--- src/rtl/ib_div_16x8_s0_l16.sv ---
// Sequential unsigned divider, 16-bit dividend by 8-bit divisor.
// Radix-2 restoring, one quotient bit per cycle, MSB first, 16 iterations.
module ib_div_16x8_s0_l16 (
   input  logic        i_clk,
   input  logic        i_nrst,
   input  logic        i_start,
   input  logic [15:0] i_n,
   input  logic [7:0]  i_d,
   output logic [15:0] o_q,
   output logic [7:0]  o_r,
   output logic        o_dz,
   output logic        o_busy,
   output logic        o_done
);

   typedef enum logic [1:0] {
      IDLE = 2'd0,
      RUN  = 2'd1,
      FIN  = 2'd2
   } state_t;

   state_t      state_q, state_d;
   logic [3:0]  cnt_q, cnt_d;
   logic [15:0] n_sr_q, n_sr_d;
   logic [7:0]  d_reg_q, d_reg_d;
   logic [8:0]  r9_q, r9_d;
   logic [15:0] q_sr_q, q_sr_d;
   logic [15:0] q_q, q_d;
   logic [7:0]  r_q, r_d;
   logic        dz_q, dz_d;
   logic        busy_q, busy_d;
   logic        done_q, done_d;

   logic [8:0]  t;
   logic        qbit;
   logic [8:0]  r_next;
   logic [15:0] q_next;
   logic        dz_now;

   // One restoring step: trial-subtract divisor from shifted partial remainder
   always_comb begin
      t      = {r9_q[7:0], n_sr_q[15]};
      qbit   = (t >= {1'b0, d_reg_q});
      r_next = qbit ? (t - {1'b0, d_reg_q}) : t;
      q_next = {q_sr_q[14:0], qbit};
      dz_now = (d_reg_q == 8'd0);
   end

   // Next-state: start (always wins, also aborts), iterate, publish result
   always_comb begin
      state_d = state_q;
      cnt_d   = cnt_q;
      n_sr_d  = n_sr_q;
      d_reg_d = d_reg_q;
      r9_d    = r9_q;
      q_sr_d  = q_sr_q;
      q_d     = q_q;
      r_d     = r_q;
      dz_d    = dz_q;
      busy_d  = busy_q;
      done_d  = 1'b0;
      if (i_start) begin
         state_d = RUN;
         cnt_d   = 4'd0;
         n_sr_d  = i_n;
         d_reg_d = i_d;
         r9_d    = 9'h0;
         q_sr_d  = 16'h0;
         busy_d  = 1'b1;
      end else begin
         unique case (state_q)
            RUN: begin
               n_sr_d = {n_sr_q[14:0], 1'b0};
               r9_d   = r_next;
               q_sr_d = q_next;
               cnt_d  = cnt_q + 4'd1;
               if (cnt_q == 4'd15) begin
                  state_d = FIN;
                  busy_d  = 1'b0;
                  done_d  = 1'b1;
                  dz_d    = dz_now;
                  q_d     = dz_now ? 16'hFFFF : q_next;
                  r_d     = r_next[7:0];
               end
            end
            FIN:     state_d = IDLE;
            IDLE:    state_d = IDLE;
            default: state_d = IDLE;
         endcase
      end
   end

   // State and registered outputs
   always_ff @(posedge i_clk or negedge i_nrst) begin
      if (!i_nrst) begin
         state_q <= IDLE;
         cnt_q   <= 4'd0;
         n_sr_q  <= 16'h0;
         d_reg_q <= 8'h0;
         r9_q    <= 9'h0;
         q_sr_q  <= 16'h0;
         q_q     <= 16'h0;
         r_q     <= 8'h0;
         dz_q    <= 1'b0;
         busy_q  <= 1'b0;
         done_q  <= 1'b0;
      end else begin
         state_q <= state_d;
         cnt_q   <= cnt_d;
         n_sr_q  <= n_sr_d;
         d_reg_q <= d_reg_d;
         r9_q    <= r9_d;
         q_sr_q  <= q_sr_d;
         q_q     <= q_d;
         r_q     <= r_d;
         dz_q    <= dz_d;
         busy_q  <= busy_d;
         done_q  <= done_d;
      end
   end

   assign o_q    = q_q;
   assign o_r    = r_q;
   assign o_dz   = dz_q;
   assign o_busy = busy_q;
   assign o_done = done_q;

endmodule
--- config.mk ---
export PLATFORM = asap7
export DESIGN_NAME = ib_div_16x8_s0_l16
export DESIGN_NICKNAME = d
export VERILOG_FILES = /design/src/rtl/ib_div_16x8_s0_l16.sv
export SDC_FILE = /design/constraint.sdc
export NUM_CORES = 1
export LEC_CHECK = 0
export BUFFER_PORTS_ARGS = -buffer_cell BUFx2_ASAP7_75t_R
export CAP_MARGIN = 20
export CORE_MARGIN = 1.5
export CORE_UTILIZATION = 40
export CORNER = WC
export CTS_CLUSTER_SIZE = 30
export DETAILED_ROUTE_END_ITERATION = 6
export MAX_ROUTING_LAYER = M5
export RECOVER_POWER = 100
export SETUP_SLACK_MARGIN = 50.0
export SKIP_CTS_REPAIR_TIMING = 1
export SLEW_MARGIN = 0
export SYNTH_ARGS = -nofsm -noshare
export SYNTH_HDL_FRONTEND = slang
export SYNTH_SLANG_ARGS = --single-unit
--- constraint.sdc ---
# times in ps, capacitances in fF
create_clock -name i_clk -period 610 [get_ports i_clk]
set_input_delay 122 -clock i_clk [delete_from_list [all_inputs] [get_ports i_clk]]
set_output_delay 122 -clock i_clk [all_outputs]
set_load 1 [all_outputs]
--- asap7_excerpts/config.mk ---
# Excerpt of asap7/config.mk
# A value set with ?= is a default, which the design's own settings replace.
export DONT_USE_CELLS          = *x1p*_ASAP7* *xp*_ASAP7*
export DONT_USE_CELLS          += SDF* ICG*
export IO_PLACER_H             ?= M4
export IO_PLACER_V             ?= M5
export PLACE_DENSITY ?= 0.60
export MIN_ROUTING_LAYER       ?= M2
export MIN_CLK_ROUTING_LAYER   ?= M4
export MAX_ROUTING_LAYER       ?= M7
--- asap7_excerpts/tech.lef ---
# Excerpt of asap7/lef/asap7_tech_1x_201209.lef
LAYER M1
  TYPE ROUTING ;
  DIRECTION VERTICAL ;
  PITCH 0.036 ;
  WIDTH 0.018 ;
END M1
LAYER M2
  TYPE ROUTING ;
  DIRECTION HORIZONTAL ;
  WIDTH 0.018 ;
  PITCH 0.045 0.036 ;
END M2
LAYER M3
  TYPE ROUTING ;
  DIRECTION VERTICAL ;
  PITCH 0.036 ;
  WIDTH 0.018 ;
END M3
LAYER M4
  TYPE ROUTING ;
  DIRECTION HORIZONTAL ;
  PITCH 0.048 ;
  WIDTH 0.024 ;
END M4
LAYER M5
  TYPE ROUTING ;
  DIRECTION VERTICAL ;
  PITCH 0.048 ;
  WIDTH 0.024 ;
END M5
LAYER M6
  TYPE ROUTING ;
  DIRECTION HORIZONTAL ;
  PITCH 0.064 ;
  WIDTH 0.032 ;
END M6
LAYER M7
  TYPE ROUTING ;
  DIRECTION VERTICAL ;
  PITCH 0.064 ;
  WIDTH 0.032 ;
  TYPE ROUTING ;
  DIRECTION VERTICAL ;
END M7
# Excerpt of asap7/lef/asap7sc7p5t_28_R_1x_220121a.lef
SITE asap7sc7p5t
  CLASS CORE ;
  SIZE 0.054 BY 0.270 ;
END asap7sc7p5t
--- asap7_excerpts/setRC.tcl ---
# Excerpt of asap7/setRC.tcl
# kohm/um and fF/um, for estimates until the routed wires are extracted.
set_layer_rc -layer M2 -resistance 4.62311E-02 -capacitance 1.84542E-01
set_layer_rc -layer M3 -resistance 3.63251E-02 -capacitance 1.53955E-01
set_layer_rc -layer M4 -resistance 2.03083E-02 -capacitance 1.89434E-01
set_layer_rc -layer M5 -resistance 1.93005E-02 -capacitance 1.71593E-01
set_layer_rc -layer M6 -resistance 1.18619E-02 -capacitance 1.76146E-01
set_layer_rc -layer M7 -resistance 1.25311E-02 -capacitance 1.47030E-01
set_wire_rc -signal -resistance 3.23151E-02 -capacitance 1.73323E-01
set_wire_rc -clock -resistance 5.13971E-02 -capacitance 1.44549E-01
--- asap7_excerpts/cells.lib ---
/* An excerpt, not the whole library; the values are those that the flow read. Cells: for some kinds
   of gate, the type with the most instances after synthesis of run 1. Some cells of the worst setup
   path after synthesis of run 1 are included. Delay tables are given for some arcs of that path,
   cut to the rows and columns near its slews and loads. Where several tables fit an arc's edges,
   the slowest sets its delay; tables that set no delay on this path are left out. Further tables
   are examples, with their first few index points only. Units and nominal conditions, the same in
   each file, are given once. Other cells, attributes and tables are omitted. */
/* asap7/lib/NLDM/asap7sc7p5t_AO_RVT_SS_nldm_211120.lib.gz */
library (asap7sc7p5t_AO_RVT_SS_nldm_211120) {
  delay_model : table_lookup;
  capacitive_load_unit (1,ff);
  leakage_power_unit : "1pW";
  time_unit : "1ps";
  voltage_unit : "1V";
  nom_temperature : 100;
  nom_voltage : 0.63;
  operating_conditions (PVT_0P63V_100C) {
    process : 1;
    temperature : 100;
    voltage : 0.63;
  }
  lu_table_template (delay_template_7x7_x1) {
    variable_1 : input_net_transition;
    variable_2 : total_output_net_capacitance;
  }
  cell (AO21x1_ASAP7_75t_R) {
    area : 0.08748;
    leakage_power () {
      value : 1595.57;
    }
    pin (Y) {
      direction : output;
      function : "(A1 * A2) + (B)";
    }
    pin (A1) {
      direction : input;
      capacitance : 0.514506;
    }
    pin (A2) {
      direction : input;
      capacitance : 0.528252;
    }
    pin (B) {
      direction : input;
      capacitance : 0.529141;
    }
  }
  cell (AO221x1_ASAP7_75t_R) {
    area : 0.1458;
    pin (Y) {
      direction : output;
      function : "(A1 * A2) + (B1 * B2) + (C)";
      timing () {
        related_pin : "B2";
        timing_sense : positive_unate;
        timing_type : combinational;
        when : "(A1 * !A2 * B1 * !C)";
        cell_fall (delay_template_7x7_x1) {
          index_1 ("10, 20");
          index_2 ("0.72, 1.44, 2.88");
          values ( \
            "43.2921, 48.7795, 57.8064", \
            "45.54, 51.0851, 60.1481" \
          );
        }
      }
    }
    pin (A1) {
      direction : input;
      capacitance : 0.437155;
    }
    pin (A2) {
      direction : input;
      capacitance : 0.404668;
    }
    pin (B1) {
      direction : input;
      capacitance : 0.483656;
    }
    pin (B2) {
      direction : input;
      capacitance : 0.451061;
    }
    pin (C) {
      direction : input;
      capacitance : 0.447895;
    }
  }
}
/* asap7/lib/NLDM/asap7sc7p5t_INVBUF_RVT_SS_nldm_220122.lib.gz */
library (asap7sc7p5t_INVBUF_RVT_SS_nldm_211120) {
  lu_table_template (delay_template_7x7_x1) {
    variable_1 : input_net_transition;
    variable_2 : total_output_net_capacitance;
  }
  cell (INVx1_ASAP7_75t_R) {
    area : 0.04374;
    leakage_power () {
      value : 707.158;
    }
    pin (Y) {
      direction : output;
      function : "!A";
      timing () {
        related_pin : "A";
        timing_sense : negative_unate;
        timing_type : combinational;
        cell_fall (delay_template_7x7_x1) {
          index_1 ("40, 80, 160, 320");
          index_2 ("0.72, 1.44, 2.88");
          values ( \
            "17.9629, 23.5335, 31.9242", \
            "24.2246, 32.2549, 44.0278", \
            "32.7812, 43.8698, 60.0924", \
            "43.8774, 59.4999, 82.2933" \
          );
        }
      }
    }
    pin (A) {
      direction : input;
      capacitance : 0.578766;
    }
  }
}
/* asap7/lib/NLDM/asap7sc7p5t_OA_RVT_SS_nldm_211120.lib.gz */
library (asap7sc7p5t_OA_RVT_SS_nldm_211120) {
  lu_table_template (delay_template_7x7_x1) {
    variable_1 : input_net_transition;
    variable_2 : total_output_net_capacitance;
  }
  cell (OA211x2_ASAP7_75t_R) {
    area : 0.11664;
    pin (Y) {
      direction : output;
      function : "(A1 * B * C) + (A2 * B * C)";
      timing () {
        related_pin : "B";
        timing_sense : positive_unate;
        timing_type : combinational;
        when : "(A1 * A2 * C)";
        cell_fall (delay_template_7x7_x1) {
          index_1 ("5, 10, 20");
          index_2 ("1.44, 2.88");
          values ( \
            "52.6754, 58.8834", \
            "54.3689, 60.5942", \
            "57.5715, 63.7942" \
          );
        }
      }
    }
    pin (A1) {
      direction : input;
      capacitance : 0.452518;
    }
    pin (A2) {
      direction : input;
      capacitance : 0.481403;
    }
    pin (B) {
      direction : input;
      capacitance : 0.364942;
    }
    pin (C) {
      direction : input;
      capacitance : 0.375156;
    }
  }
}
/* asap7/lib/NLDM/asap7sc7p5t_SEQ_RVT_SS_nldm_220123.lib */
library (asap7sc7p5t_SEQ_RVT_SS_nldm_220123) {
  lu_table_template (delay_template_7x7) {
    variable_1 : input_net_transition;
    variable_2 : total_output_net_capacitance;
  }
  power_lut_template (passive_power_template_7x1) {
    variable_1 : input_transition_time;
  }
  cell (DFFASRHQNx1_ASAP7_75t_R) {
    area : 0.37908;
    leakage_power () {
      value : 4004.39;
    }
    pin (QN) {
      direction : output;
      function : "IQN";
      timing () {
        related_pin : "CLK";
        timing_sense : non_unate;
        timing_type : rising_edge;
        cell_rise (delay_template_7x7) {
          index_1 ("5, 10");
          index_2 ("0.72, 1.44, 2.88");
          values ( \
            "75.4111, 83.5419, 97.0244", \
            "77.2531, 85.3986, 98.8772" \
          );
        }
      }
    }
    pin (CLK) {
      direction : input;
      capacitance : 0.433982;
      internal_power () {
        when : "(!D * !RESETN * !SETN * !QN)";
        rise_power (passive_power_template_7x1) {
          index_1 ("5, 10");
          values ( \
            "0.212268, 0.210696" \
          );
        }
      }
    }
    pin (D) {
      direction : input;
      capacitance : 0.527811;
    }
    pin (RESETN) {
      direction : input;
      capacitance : 0.704025;
    }
    pin (SETN) {
      direction : input;
      capacitance : 1.02641;
    }
    ff (IQN,IQNN) {
      clear : "!SETN";
      clocked_on : "CLK";
      next_state : "!D";
      preset : "!RESETN";
    }
  }
}
/* asap7/lib/NLDM/asap7sc7p5t_SIMPLE_RVT_SS_nldm_211120.lib.gz */
library (asap7sc7p5t_SIMPLE_RVT_SS_nldm_211120) {
  lu_table_template (delay_template_7x7_x1) {
    variable_1 : input_net_transition;
    variable_2 : total_output_net_capacitance;
  }
  cell (MAJx2_ASAP7_75t_R) {
    area : 0.13122;
    pin (Y) {
      direction : output;
      function : "(A * B) + (A * C) + (B * C)";
      timing () {
        related_pin : "C";
        timing_sense : positive_unate;
        timing_type : combinational;
        when : "(!A * B)";
        cell_fall (delay_template_7x7_x1) {
          index_1 ("10, 20, 40, 80");
          index_2 ("1.44, 2.88, 5.76");
          values ( \
            "42.5983, 48.054, 56.9269", \
            "45.5792, 51.0205, 59.9099", \
            "50.9122, 56.3438, 65.2047", \
            "59.708, 65.3224, 74.3325" \
          );
        }
      }
    }
    pin (A) {
      direction : input;
      capacitance : 0.55588;
    }
    pin (B) {
      direction : input;
      capacitance : 1.04623;
    }
    pin (C) {
      direction : input;
      capacitance : 0.882621;
    }
  }
  cell (NAND2x1_ASAP7_75t_R) {
    area : 0.08748;
    leakage_power () {
      value : 1019.9;
    }
    pin (Y) {
      direction : output;
      function : "(!A) + (!B)";
      timing () {
        related_pin : "A";
        timing_sense : negative_unate;
        timing_type : combinational;
        cell_rise (delay_template_7x7_x1) {
          index_1 ("20, 40");
          index_2 ("0.72, 1.44, 2.88");
          values ( \
            "20.3222, 25.1208, 34.5319", \
            "27.0473, 32.5429, 42.1174" \
          );
        }
      }
    }
    pin (A) {
      direction : input;
      capacitance : 0.924899;
    }
    pin (B) {
      direction : input;
      capacitance : 0.924444;
    }
  }
  cell (XNOR2x2_ASAP7_75t_R) {
    area : 0.16038;
    pin (Y) {
      direction : output;
      function : "(A * B) + (!A * !B)";
      timing () {
        related_pin : "B";
        timing_sense : negative_unate;
        timing_type : combinational;
        when : "!A";
        cell_fall (delay_template_7x7_x1) {
          index_1 ("20, 40");
          index_2 ("1.44, 2.88, 5.76");
          values ( \
            "55.9515, 61.5495, 70.5937", \
            "61.3654, 66.9726, 76.0082" \
          );
        }
      }
    }
    pin (A) {
      direction : input;
      capacitance : 0.902191;
    }
    pin (B) {
      direction : input;
      capacitance : 0.858791;
    }
  }
}
* After elaboration in Yosys (flattened, before gate mapping)
Cells that the tools add are included.
** Word-level totals
- Output and inout bits :: 27
- Register bits after elaboration :: 80
- Logic and storage cells :: 42
- Input bits :: 27
** Operators by class
- Reduce and logical (&&, ||, !) cells :: 5
- Equality and inequality tests :: 3
- Bitwise operators :: 1
- $lt $le $gt $ge :: 1
- Muxes and demuxes :: 19
- Add/sub/neg operators :: 2
** Operator list (number)
- 16-bit 2-to-1 mux :: 3
- 15-bit 2-to-1 mux :: 2
- 8-bit 2-to-1 mux :: 3
- 9-bit by 8-bit >= comparator with 1-bit output :: 1
- 8-bit logical NOT :: 1
- 4-bit 2-to-1 mux :: 2
- 8-bit subtractor :: 1
- 1-bit 2-to-1 mux :: 6
- 2-bit 2-to-1 mux :: 3
- 4-bit by 1-bit adder with 4-bit output, second input constant :: 1
- 4-bit equality test, second input constant :: 1
- 2-bit nonzero test :: 2
- 3-bit inequality test, second input constant :: 1
- 3-bit AND reduction :: 1
- 2-bit by 1-bit equality test with 1-bit output, second input constant :: 1
- 2-bit AND reduction :: 1
- 1-bit inverter :: 1

* Depth between registers and ports, before layout
Gate-level depths: netlist of run 1.
- Depth in word-level cells :: 4
- Mapped depth :: 11
- Mapped depth without buffers :: 10

* Worst setup path after synthesis of run 1
OpenSTA, ideal clock, no wires.
- Path type :: register to register
- From :: register d_reg_q[0]
- To :: register r_q[6], in the netlist o_r[6]
- Library setup time :: 10.6 ps
- Arrival time :: 536.6 ps
- Required time :: 599.4 ps
- Buffers on the path :: 1
- Stages on the path, launching flop included :: 12
- Path slack :: 62.9 ps
- Clock period less this slack :: 547.1 ps
- Path through :: DFFASRHQNx1 INVx1 AND2x2 FAx1 INVx1 MAJx2 AO221x1 NAND2x1 XNOR2x2 OR3x1 OA211x2 BUFx6f
** Between the ends
- Longest elaborated chain between the ends :: 2
- Elaborated cells on any way between the ends :: 3
- Those cells by class :: add/sub: 1; order compare: 1; mux: 1
** RTL lines
- start: declaration :: line 25 : logic [7:0] d_reg_q, d_reg_d;
- start signal: assignment :: line 111 : d_reg_q <= d_reg_d;
- 8-bit subtractor or 9-bit by 8-bit >= comparator with 1-bit output (tied branches) :: line 44, 43
- 8-bit 2-to-1 mux (*) :: line 44 : r_next = qbit ? (t - {1'b0, d_reg_q}) : t;
- end signal: assignment :: line 115 : r_q <= r_d;
- end: declaration :: line 29 : logic [7:0] r_q, r_d;
Mark *: on every way between the ends. The rest lies on a longest branch, timed or not.
A chain may end at the register's enable or synchronous reset.

* Worst setup path after layout of run 1
Same ends and word-level chain as after synthesis.

* Use of the excerpt's cells after synthesis of run 1
** Cells by type
- DFFASRHQNx1 :: number 80, area 30.326 um^2
- INVx1 :: number 64, area 2.799 um^2
- AO21x1 :: number 33, area 2.887 um^2
- NAND2x1 :: number 23, area 2.012 um^2
- OA211x2 :: number 21, area 2.449 um^2
- XNOR2x2 :: number 6, area 0.962 um^2
- MAJx2 :: number 5, area 0.656 um^2
- AO221x1 :: number 4, area 0.583 um^2
- other types (27) :: number 154, area 17.059 um^2
- all cells :: number 390, area 59.734 um^2

* Cell delays on the worst setup path before layout of run 1
OpenSTA, ideal clock, no wires.
** Start of the path
- Path type :: register to register
- Launch clock arrival :: 0.0 ps
** Arcs
- DFFASRHQNx1 :: arc CLK to QN, transitions rise to rise, input slew 0.0 ps, load capacitance 2.80 fF, cell delay 94.4 ps, arrival at the output 94.4 ps
- INVx1 :: arc A to Y, transitions rise to fall, input slew 61.0 ps, load capacitance 2.54 fF, cell delay 35.9 ps, arrival at the output 130.3 ps
- AND2x2 :: arc B to Y, transitions fall to fall, input slew 39.0 ps, load capacitance 1.94 fF, cell delay 42.2 ps, arrival at the output 172.5 ps
- FAx1 :: arc CI to CON, transitions fall to rise, input slew 19.5 ps, load capacitance 1.48 fF, cell delay 41.9 ps, arrival at the output 214.4 ps
- INVx1 :: arc A to Y, transitions rise to fall, input slew 82.0 ps, load capacitance 0.88 fF, cell delay 26.2 ps, arrival at the output 240.6 ps
- MAJx2 :: arc C to Y, transitions fall to fall, input slew 28.0 ps, load capacitance 1.33 fF, cell delay 47.3 ps, arrival at the output 287.9 ps
- AO221x1 :: arc B2 to Y, transitions fall to fall, input slew 19.9 ps, load capacitance 0.89 fF, cell delay 46.8 ps, arrival at the output 334.8 ps
- NAND2x1 :: arc A to Y, transitions fall to rise, input slew 21.3 ps, load capacitance 0.86 fF, cell delay 21.7 ps, arrival at the output 356.5 ps
- XNOR2x2 :: arc B to Y, transitions rise to fall, input slew 24.5 ps, load capacitance 1.01 fF, cell delay 55.5 ps, arrival at the output 412.0 ps
- OR3x1 :: arc C to Y, transitions fall to fall, input slew 16.8 ps, load capacitance 0.36 fF, cell delay 42.9 ps, arrival at the output 454.9 ps
- OA211x2 :: arc B to Y, transitions fall to fall, input slew 15.3 ps, load capacitance 1.12 fF, cell delay 54.7 ps, arrival at the output 509.5 ps
- BUFx6f :: arc A to Y, transitions fall to fall, input slew 22.9 ps, load capacitance 0.52 fF, cell delay 27.0 ps, arrival at the output 536.6 ps
** At the end point
- Arrival time :: 536.6 ps
- Required time :: 599.4 ps
- Path slack :: 62.9 ps

==> results of run 1 <==
flip-flops by register name (all words and copies together) (netlist names):
register	flops
cnt_q	4
d_reg_q	8
n_sr_q	16
o_busy	1
o_done	1
o_dz	1
o_q	16
o_r	8
q_sr_q	15
r9_q	8
state_q	2
synth_stat cells, types with 2 or more instances:
library cell	number	area share
MAJx2	5	0.011
OA21x2	12	0.021
AO221x1	4	0.0098
NOR2x1	2	0.0029
AO32x1	3	0.0059
AOI211x1	2	0.0059
OR3x1	12	0.018
NAND2x1	23	0.034
BUFx6f	5	0.012
AOI22x1	14	0.034
DFFASRHQNx1	80	0.51
OA211x2	21	0.041
OAI21x1	3	0.0059
OR2x2	6	0.0088
AND3x1	16	0.023
OAI22x1	15	0.037
AND2x2	17	0.025
XNOR2x2	6	0.016
INVx1	64	0.047
OR4x1	3	0.0051
XOR2x2	10	0.027
AOI21x1	2	0.0039
AO22x1	2	0.0044
AND4x1	2	0.0034
BUFx2	19	0.023
AO21x1	33	0.048
critical path: cells and delay by family (launching register included):
| kind | cells | cell delay, ps |
|---|---|---|
| compound gates | 2 | 102 |
| xor+xnor | 1 | 57 |
| fa+ha+maj | 2 | 93 |
| simple gates | 3 | 111 |
| flops | 1 | 109 |
| buf+inv | 2 | 68 |
final timing paths:
path                            slack (ps)         end  startpoint
worst max-delay path                    62      o_r[6]  d_reg_q[0]
worst min-delay path                    50  n_sr_q[12]     i_n[12]
worst max register to register          62      o_r[6]  d_reg_q[0]
worst min register to register          83     o_q[11]     o_q[11]
max in group asynchronous              272   q_sr_q[4]      i_nrst
min in group asynchronous               96  n_sr_q[11]      i_nrst
power breakdown:
| group | internal (mW) | switching, mW |
|---|---|---|
| combinational | 0.0369 | 0.0391 |
| clock | 0.0362 | 0.0447 |
| sequential | 0.0978 | 0.00857 |
| total | 0.171 | 0.0923 |
cells in the final DEF, fill, tap and decap left out, types with 2 or more instances in the layout:
master,netlist,routed
OAI22x1,15,15
OA21x2,12,12
XNOR2x2,6,6
NOR2x1,2,2
BUFx4,0,9
AND2x2,17,17
AO21x1,33,33
OR2x2,6,6
MAJx2,5,5
AOI211x1,2,2
AO221x1,4,4
OR4x1,3,3
OR3x1,12,12
AND4x1,2,2
INVx1,64,64
TIEHIx1,1,80
AOI21x1,2,2
BUFx2,19,62
AO22x1,2,2
XOR2x2,10,10
AND3x1,16,16
OAI21x1,3,3
OA211x2,21,21
DFFASRHQNx1,80,80
AOI22x1,14,14
BUFx10,0,2
AO32x1,3,3
NAND2x1,23,23
kinds of logic (layout without fill, tap and decap cells):
family,after synthesis,count (layout),share of synthesized area
buffers and inverters,89,141,0.08372
adders and majority gates,6,6,0.01440
other,1,80,0.0007322
DFF,80,80,0.5077
AOI/OAI and AO/OA,113,113,0.2216
xor gates and xnor gates,16,16,0.04296
and+or+nand+nor,85,85,0.1289
routing by layer:
| layer | wire length, µm | global-route usage | part of all wire | up-vias |
|---|---|---|---|---|
| M7 | 0 | - | 0 | - |
| M6 | 0 | - | 0 | 0 |
| M5 | 52 | 0.02853 | 0.045 | 0 |
| M4 | 84 | 0.01659 | 0.073 | 40 |
| M3 | 541 | 0.1171 | 0.47 | 192 |
| M2 | 472 | 0.1478 | 0.41 | 2259 |
| M1 | - | - | - | 1488 |
layout make-up:
class	count	area, µm²	area share
Inverter	64	2.799	0.03998
Tie cell	80	3.499	0.04998
Sequential cell	80	30.33	0.4332
Multi-Input combinational cell	220	24.36	0.3480
Tap cell	88	2.566	0.03665
Clock buffer	12	1.400	0.01999
Clock inverter	4	0.6124	0.008746
Timing Repair Buffer	61	4.447	0.06352
==> summary.txt, run 1 <==
Outcome
  – Outcome: complete, but fails checks
  – Failing checks: max-slew violations

Critical path
  – Reg2reg path depth: 10
  – Critical path peak fanout: 5
  – Critical Path Max Stage Delay: approximately 110 ps
  – CP max-delay cell: DFFASRHQNx1
  – Cell Chain, Critical Path: INVx1 -> AND2x2 -> FAx1 -> INVx1 -> MAJx2 -> AO221x1 -> NAND2x1 -> XNOR2x2 -> OR3x1 -> OA211x2
  – CP Capture Type: flip-flop
  – Worst EP arrival: around 630 ps
  – Critical Path RT: approximately 700 ps
  – CP Class: flip-flop to flip-flop
  – Setup crit start kind: flip-flop
  – Crit path top cell by count: INVx1

GRT
  – First-pass GRT wire length: 1.846 mm
  – Largest net degree at the start of global routing: between 40 and 50
  – Vias in the first global route: between 3000 and 4000
  – Total GRT Usage: 0.08196
  – Total global routing overflow: 0

Timing
  – Worst Clk Skew: approximately 6.6 ps
  – Setup WS post-layout: about 62 ps
  – Finish-stage setup viols: 0
  – FMAX: roughly 1800 MHz
  – Count of final hold-check violations: 0
  – Setup Total Neg Slack: 0 ps
  – Final Max Tran Viols: 48
  – Tmin final: 547.5 ps
  – Worst-Margin Slew: 331.8 ps
  – Relative slew margins: -0.03698
  – Min Hold Slack: just under 50 ps
  – RSZ-0062 raised after global routing: no
  – Period utilization: 0.8976

Clock tree
  – Clock Tree Buf Depth: 2
  – Clock root buffer: BUFx4
  – Clock latency on the worst-skew pair: 94 ps
  – Clock transition at the registers of the reported paths: about 40 ps
  – Htree depth: 3
  – CTS sink cnt: 80
  – TritonCTS Buffers: 9
  – TritonCTS clock tree: built

Finish
  – Fin area: 70.01 µm²
  – Final core utilization: 0.4829
  – Post-route insts no fill: 609
  – N_diodes: 0
  – Fillers: approximately 800
  – Final #Nets: between 500 and 600
  – P&R area growth vs syn: 17.21%
  – Share of cells above drive strength 1: 0.3013

Die
  – I/O pin total: 54
  – Core Box Area: approximately 140 µm²
  – Die area: 231.6 µm²
  – Rows: 44
  – Die Wd: 15.22 µm
  – Initial Util: 0.4120
  – Die span in y: ~15 µm

Run
  – MaxCap Viol Count: 0

Worst hold path
  – WHS Path Cells: 2
  – Worst hold path class: input port to flip-flop

Placed design
  – Routability cong.: 0.5900
  – Area after DPL: around 68 µm²
  – Cells after DPL: 592
  – Setup WS pre-CTS: between 70 and 80 ps
  – Dpl hpwl: between 800 and 900 µm
  – I/O Buffers: 53

Logic synthesis
  – Synth Flop Type: DFFASRHQNx1
  – Seq/Total Area, Yosys: 0.5077
  – Synthesized area per cell: roughly 0.15 µm²
  – Post-synth cell types: 35
  – Mapped Area: around 60 µm²
  – Ys async rst share: 1.000
  – Synth Register Bits: 80
  – Syn Inst Count: 390
  – YS warnings: 1

Route
  – Routed len/inst: approximately 1.9 µm
  – Residual DRC: 0
  – Via count: roughly 4000
  – Vias per cell: around 6.5
  – Wirelength, routed: approximately 1.2 mm
  – Post-DRT Antenna Nets: 0
  – Drt first pass iters: 2
  – Number of DRC markers in iteration 0: between 80 and 90

Pwr
  – Leak: about 650 nW
  – Peak supply drop: around 980 µV
  – PD cells: about 3800 nW/µm²
  – Power Total: roughly 260 µW
Power figures use the tool's default switching activity.
==> run 2, diff against run 1 <==
--- a/config.mk
+++ b/config.mk
@@ -13,6 +13,7 @@
 export CTS_CLUSTER_SIZE = 30
 export DETAILED_ROUTE_END_ITERATION = 6
 export MAX_ROUTING_LAYER = M5
+export PLACE_DENSITY = 0.57
 export RECOVER_POWER = 100
 export SETUP_SLACK_MARGIN = 50.0
 export SKIP_CTS_REPAIR_TIMING = 1
==> summary.txt, run 2 (synthesis results as in run 1) <==
Outcome
  – Outcome: completed

Timing
  – Final Max Tran Viols: 0 (-100%)
  – Relative slew margins: 0.06472 (+0.1017)
  – Worst-Margin Slew: 299.3 ps (-32.55 ps)
  – Worst Clk Skew: 6.284 ps (-0.3635 ps)
  – RSZ-0062 raised after global routing: no
  – Min Hold Slack: 51.96 ps (+2.425 ps)
  – Setup Total Neg Slack: 0 ps (unchanged)
  – FMAX: 1821 MHz (-0.31%)
  – Period utilization: 0.9004 (+0.002799)
  – Tmin final: 549.2 ps (+1.707 ps)
  – Count of final hold-check violations: 0 (unchanged)
  – Finish-stage setup viols: 0 (unchanged)

Die
  – I/O pin total: 54 (unchanged)
  – Die area: 231.6 µm² (unchanged)
  – Die Wd: 15.22 µm (unchanged)
  – Initial Util: 0.4120 (unchanged)
  – Die span in y: 15.22 µm (unchanged)
  – Core Box Area: 145.0 µm² (unchanged)
  – Rows: 44 (unchanged)

Finish
  – P&R area growth vs syn: 16.50%
  – Final #Nets: 545 (+0.18%)
  – Share of cells above drive strength 1: 0.3013 (unchanged)
  – N_diodes: 0 (unchanged)
  – Final core utilization: 0.4800 (-0.002916)
  – Most frequent cells in the layout: DFFASRHQNx1 (80), TIEHIx1 (80), BUFx2 (65)

Clock tree
  – Htree depth: 3 (unchanged)
  – CTS sink cnt: 80 (unchanged)
  – TritonCTS Buffers: 9 (unchanged)
  – Clock root buffer: BUFx4
  – Clock transition at the registers of the reported paths: 37 ps (-3 ps)
  – TritonCTS clock tree: built
  – Clock latency on the worst-skew pair: 94 ps (about the same)
  – Clock Tree Buf Depth: 2 (unchanged)

Critical path
  – CP max-delay cell: DFFASRHQNx1
  – Reg2Reg Launch Point: d_reg_q[0]
  – CP Class: flip-flop to flip-flop
  – Worst r2r dst: o_r[6]
  – Critical Path RT: 697 ps (about the same)
  – Reg2reg path depth: 10 (unchanged)
  – CP Capture Type: flip-flop
  – Reg2Reg Setup Slack: 61 ps (-2 ps)
  – Critical path peak fanout: 5 (unchanged)
  – Worst EP arrival: 637 ps (+2 ps)
  – Setup crit start kind: flip-flop
  – Crit path buffers/inverters: 2 (unchanged)
  – Cell Chain, Critical Path: INVx1 -> AND2x2 -> FAx1 -> INVx1 -> MAJx2 -> AO221x1 -> NAND2x1 -> XNOR2x2 -> OR3x1 -> OA211x2
  – Cell family with most CP delay: simple AND/OR/NAND/NOR gates
  – Critical Path Max Stage Delay: 108 ps (about the same)
  – Crit path top cell by count: INVx1

Route
  – Number of DRC markers in iteration 0: 130 (+55%)
  – Drt first pass iters: 3 (+1)
  – Vias per cell: 6.488 (-0.70%)
  – Via count: 3951 (-0.70%)
  – Post-DRT Antenna Nets: 0 (unchanged)
  – Routed len/inst: 1.874 µm (-0.87%)
  – Wirelength, routed: 1.141 mm (-0.87%)
  – Residual DRC: 0 (unchanged)

GRT
  – Total global routing overflow: 0 (unchanged)
  – Vias in the first global route: 3766 (-0.11%)
  – Total GRT Usage: 0.08108 (-0.0008779)
  – Largest net degree at the start of global routing: 45 (-6.3%)
  – First-pass GRT wire length: 1.829 mm (-0.92%)

Worst hold path
  – Worst hold path class: input port to flip-flop
  – WHS Path Cells: 2 (unchanged)
  – Hold Path End: n_sr_q[6]
  – Hold_sp: i_n[6]

Run
  – MaxCap Viol Count: 0 (unchanged)

Placed design
  – Dpl hpwl: 803.3 µm (-0.58%)
  – I/O Buffers: 53 (unchanged)
  – Routability cong.: 0.5601 (-5.1%)

Pwr
  – Peak supply drop: 1145 µV (+17%)
  – Leak: 645.1 nW (-0.84%)
  – PD cells: 3664 nW/µm² (-2.8%)
==> run 2: cell types whose count changed in the layout (fill, tap and decap cells not counted) <==
cell and delta:
BUFx2 +3, INVx4 +2, INVx3 -1, INVx5 -1, INVx6 -1, BUFx10 -1
CKINVDCx5p33 -1
==> run 2: how the worst max path moves through the flow <==
stage               startpoint  endpoint  cells past startpoint
finish              d_reg_q[0]    o_r[6]                     10
global route        state_q[1]    o_r[0]                      7
CTS                 d_reg_q[0]    o_r[6]                     10
detailed placement  d_reg_q[0]    o_r[6]                     10
global placement    d_reg_q[0]    o_r[6]                     10
floorplan           d_reg_q[0]    o_r[6]                     11
==> run 2: power by group <==
part	internal [mW]	leakage (nW)	total, mW	switching (mW)
clock	0.0311	24.8	0.0717	0.0405
combinational	0.0370	432	0.0765	0.0390
sequential	0.0979	188	0.107	0.00870
==> run 2: metal layers <==
layer / wire [µm] / vias to the layer above / part of all wire / global-route usage
M1: - / 1489 / - / -
M2: 496 / 2235 / 0.43 / 0.1536
M3: 518 / 184 / 0.45 / 0.1105
M4: 72 / 43 / 0.063 / 0.01522
M5: 54 / 0 / 0.047 / 0.02835
M6: 0 / 0 / 0 / -
M7: 0 / - / 0 / -
==> run 2: metrics by stage <==
step	total power [mW]	cells	setup WS [ps]	cell area, µm²
after global placement	0.1849	592	75.19	68.02
after floorplan	0.1764	469	62.87	63.19
after detailed placement	0.1851	592	62.06	68.02
final	0.2550	609	60.77	69.59
after global routing	0.2654	609	42.08	69.59
after CTS	0.2560	607	55.10	69.53
==> run 2: layout make-up <==
class                           count  area [µm²]
Sequential cell                    80       30.33
Multi-Input combinational cell    220       24.36
Clock buffer                       13       1.341
Fill cell                         780       75.39
Timing Repair Buffer               62       4.520
Clock inverter                      2      0.1750
Inverter                           64       2.799
Tap cell                           88       2.566
Tie cell                           80       3.499
==> run 2: worst register-to-register path, stage delays in order, from the launching register on <==
cell and delay, ps:
DFFASRHQNx1 108, INVx1 40, AND2x2 45, FAx1 45, INVx1 30, MAJx2 49
AO221x1 48, NAND2x1 23, XNOR2x2 57, OR3x1 44, OA211x2 54
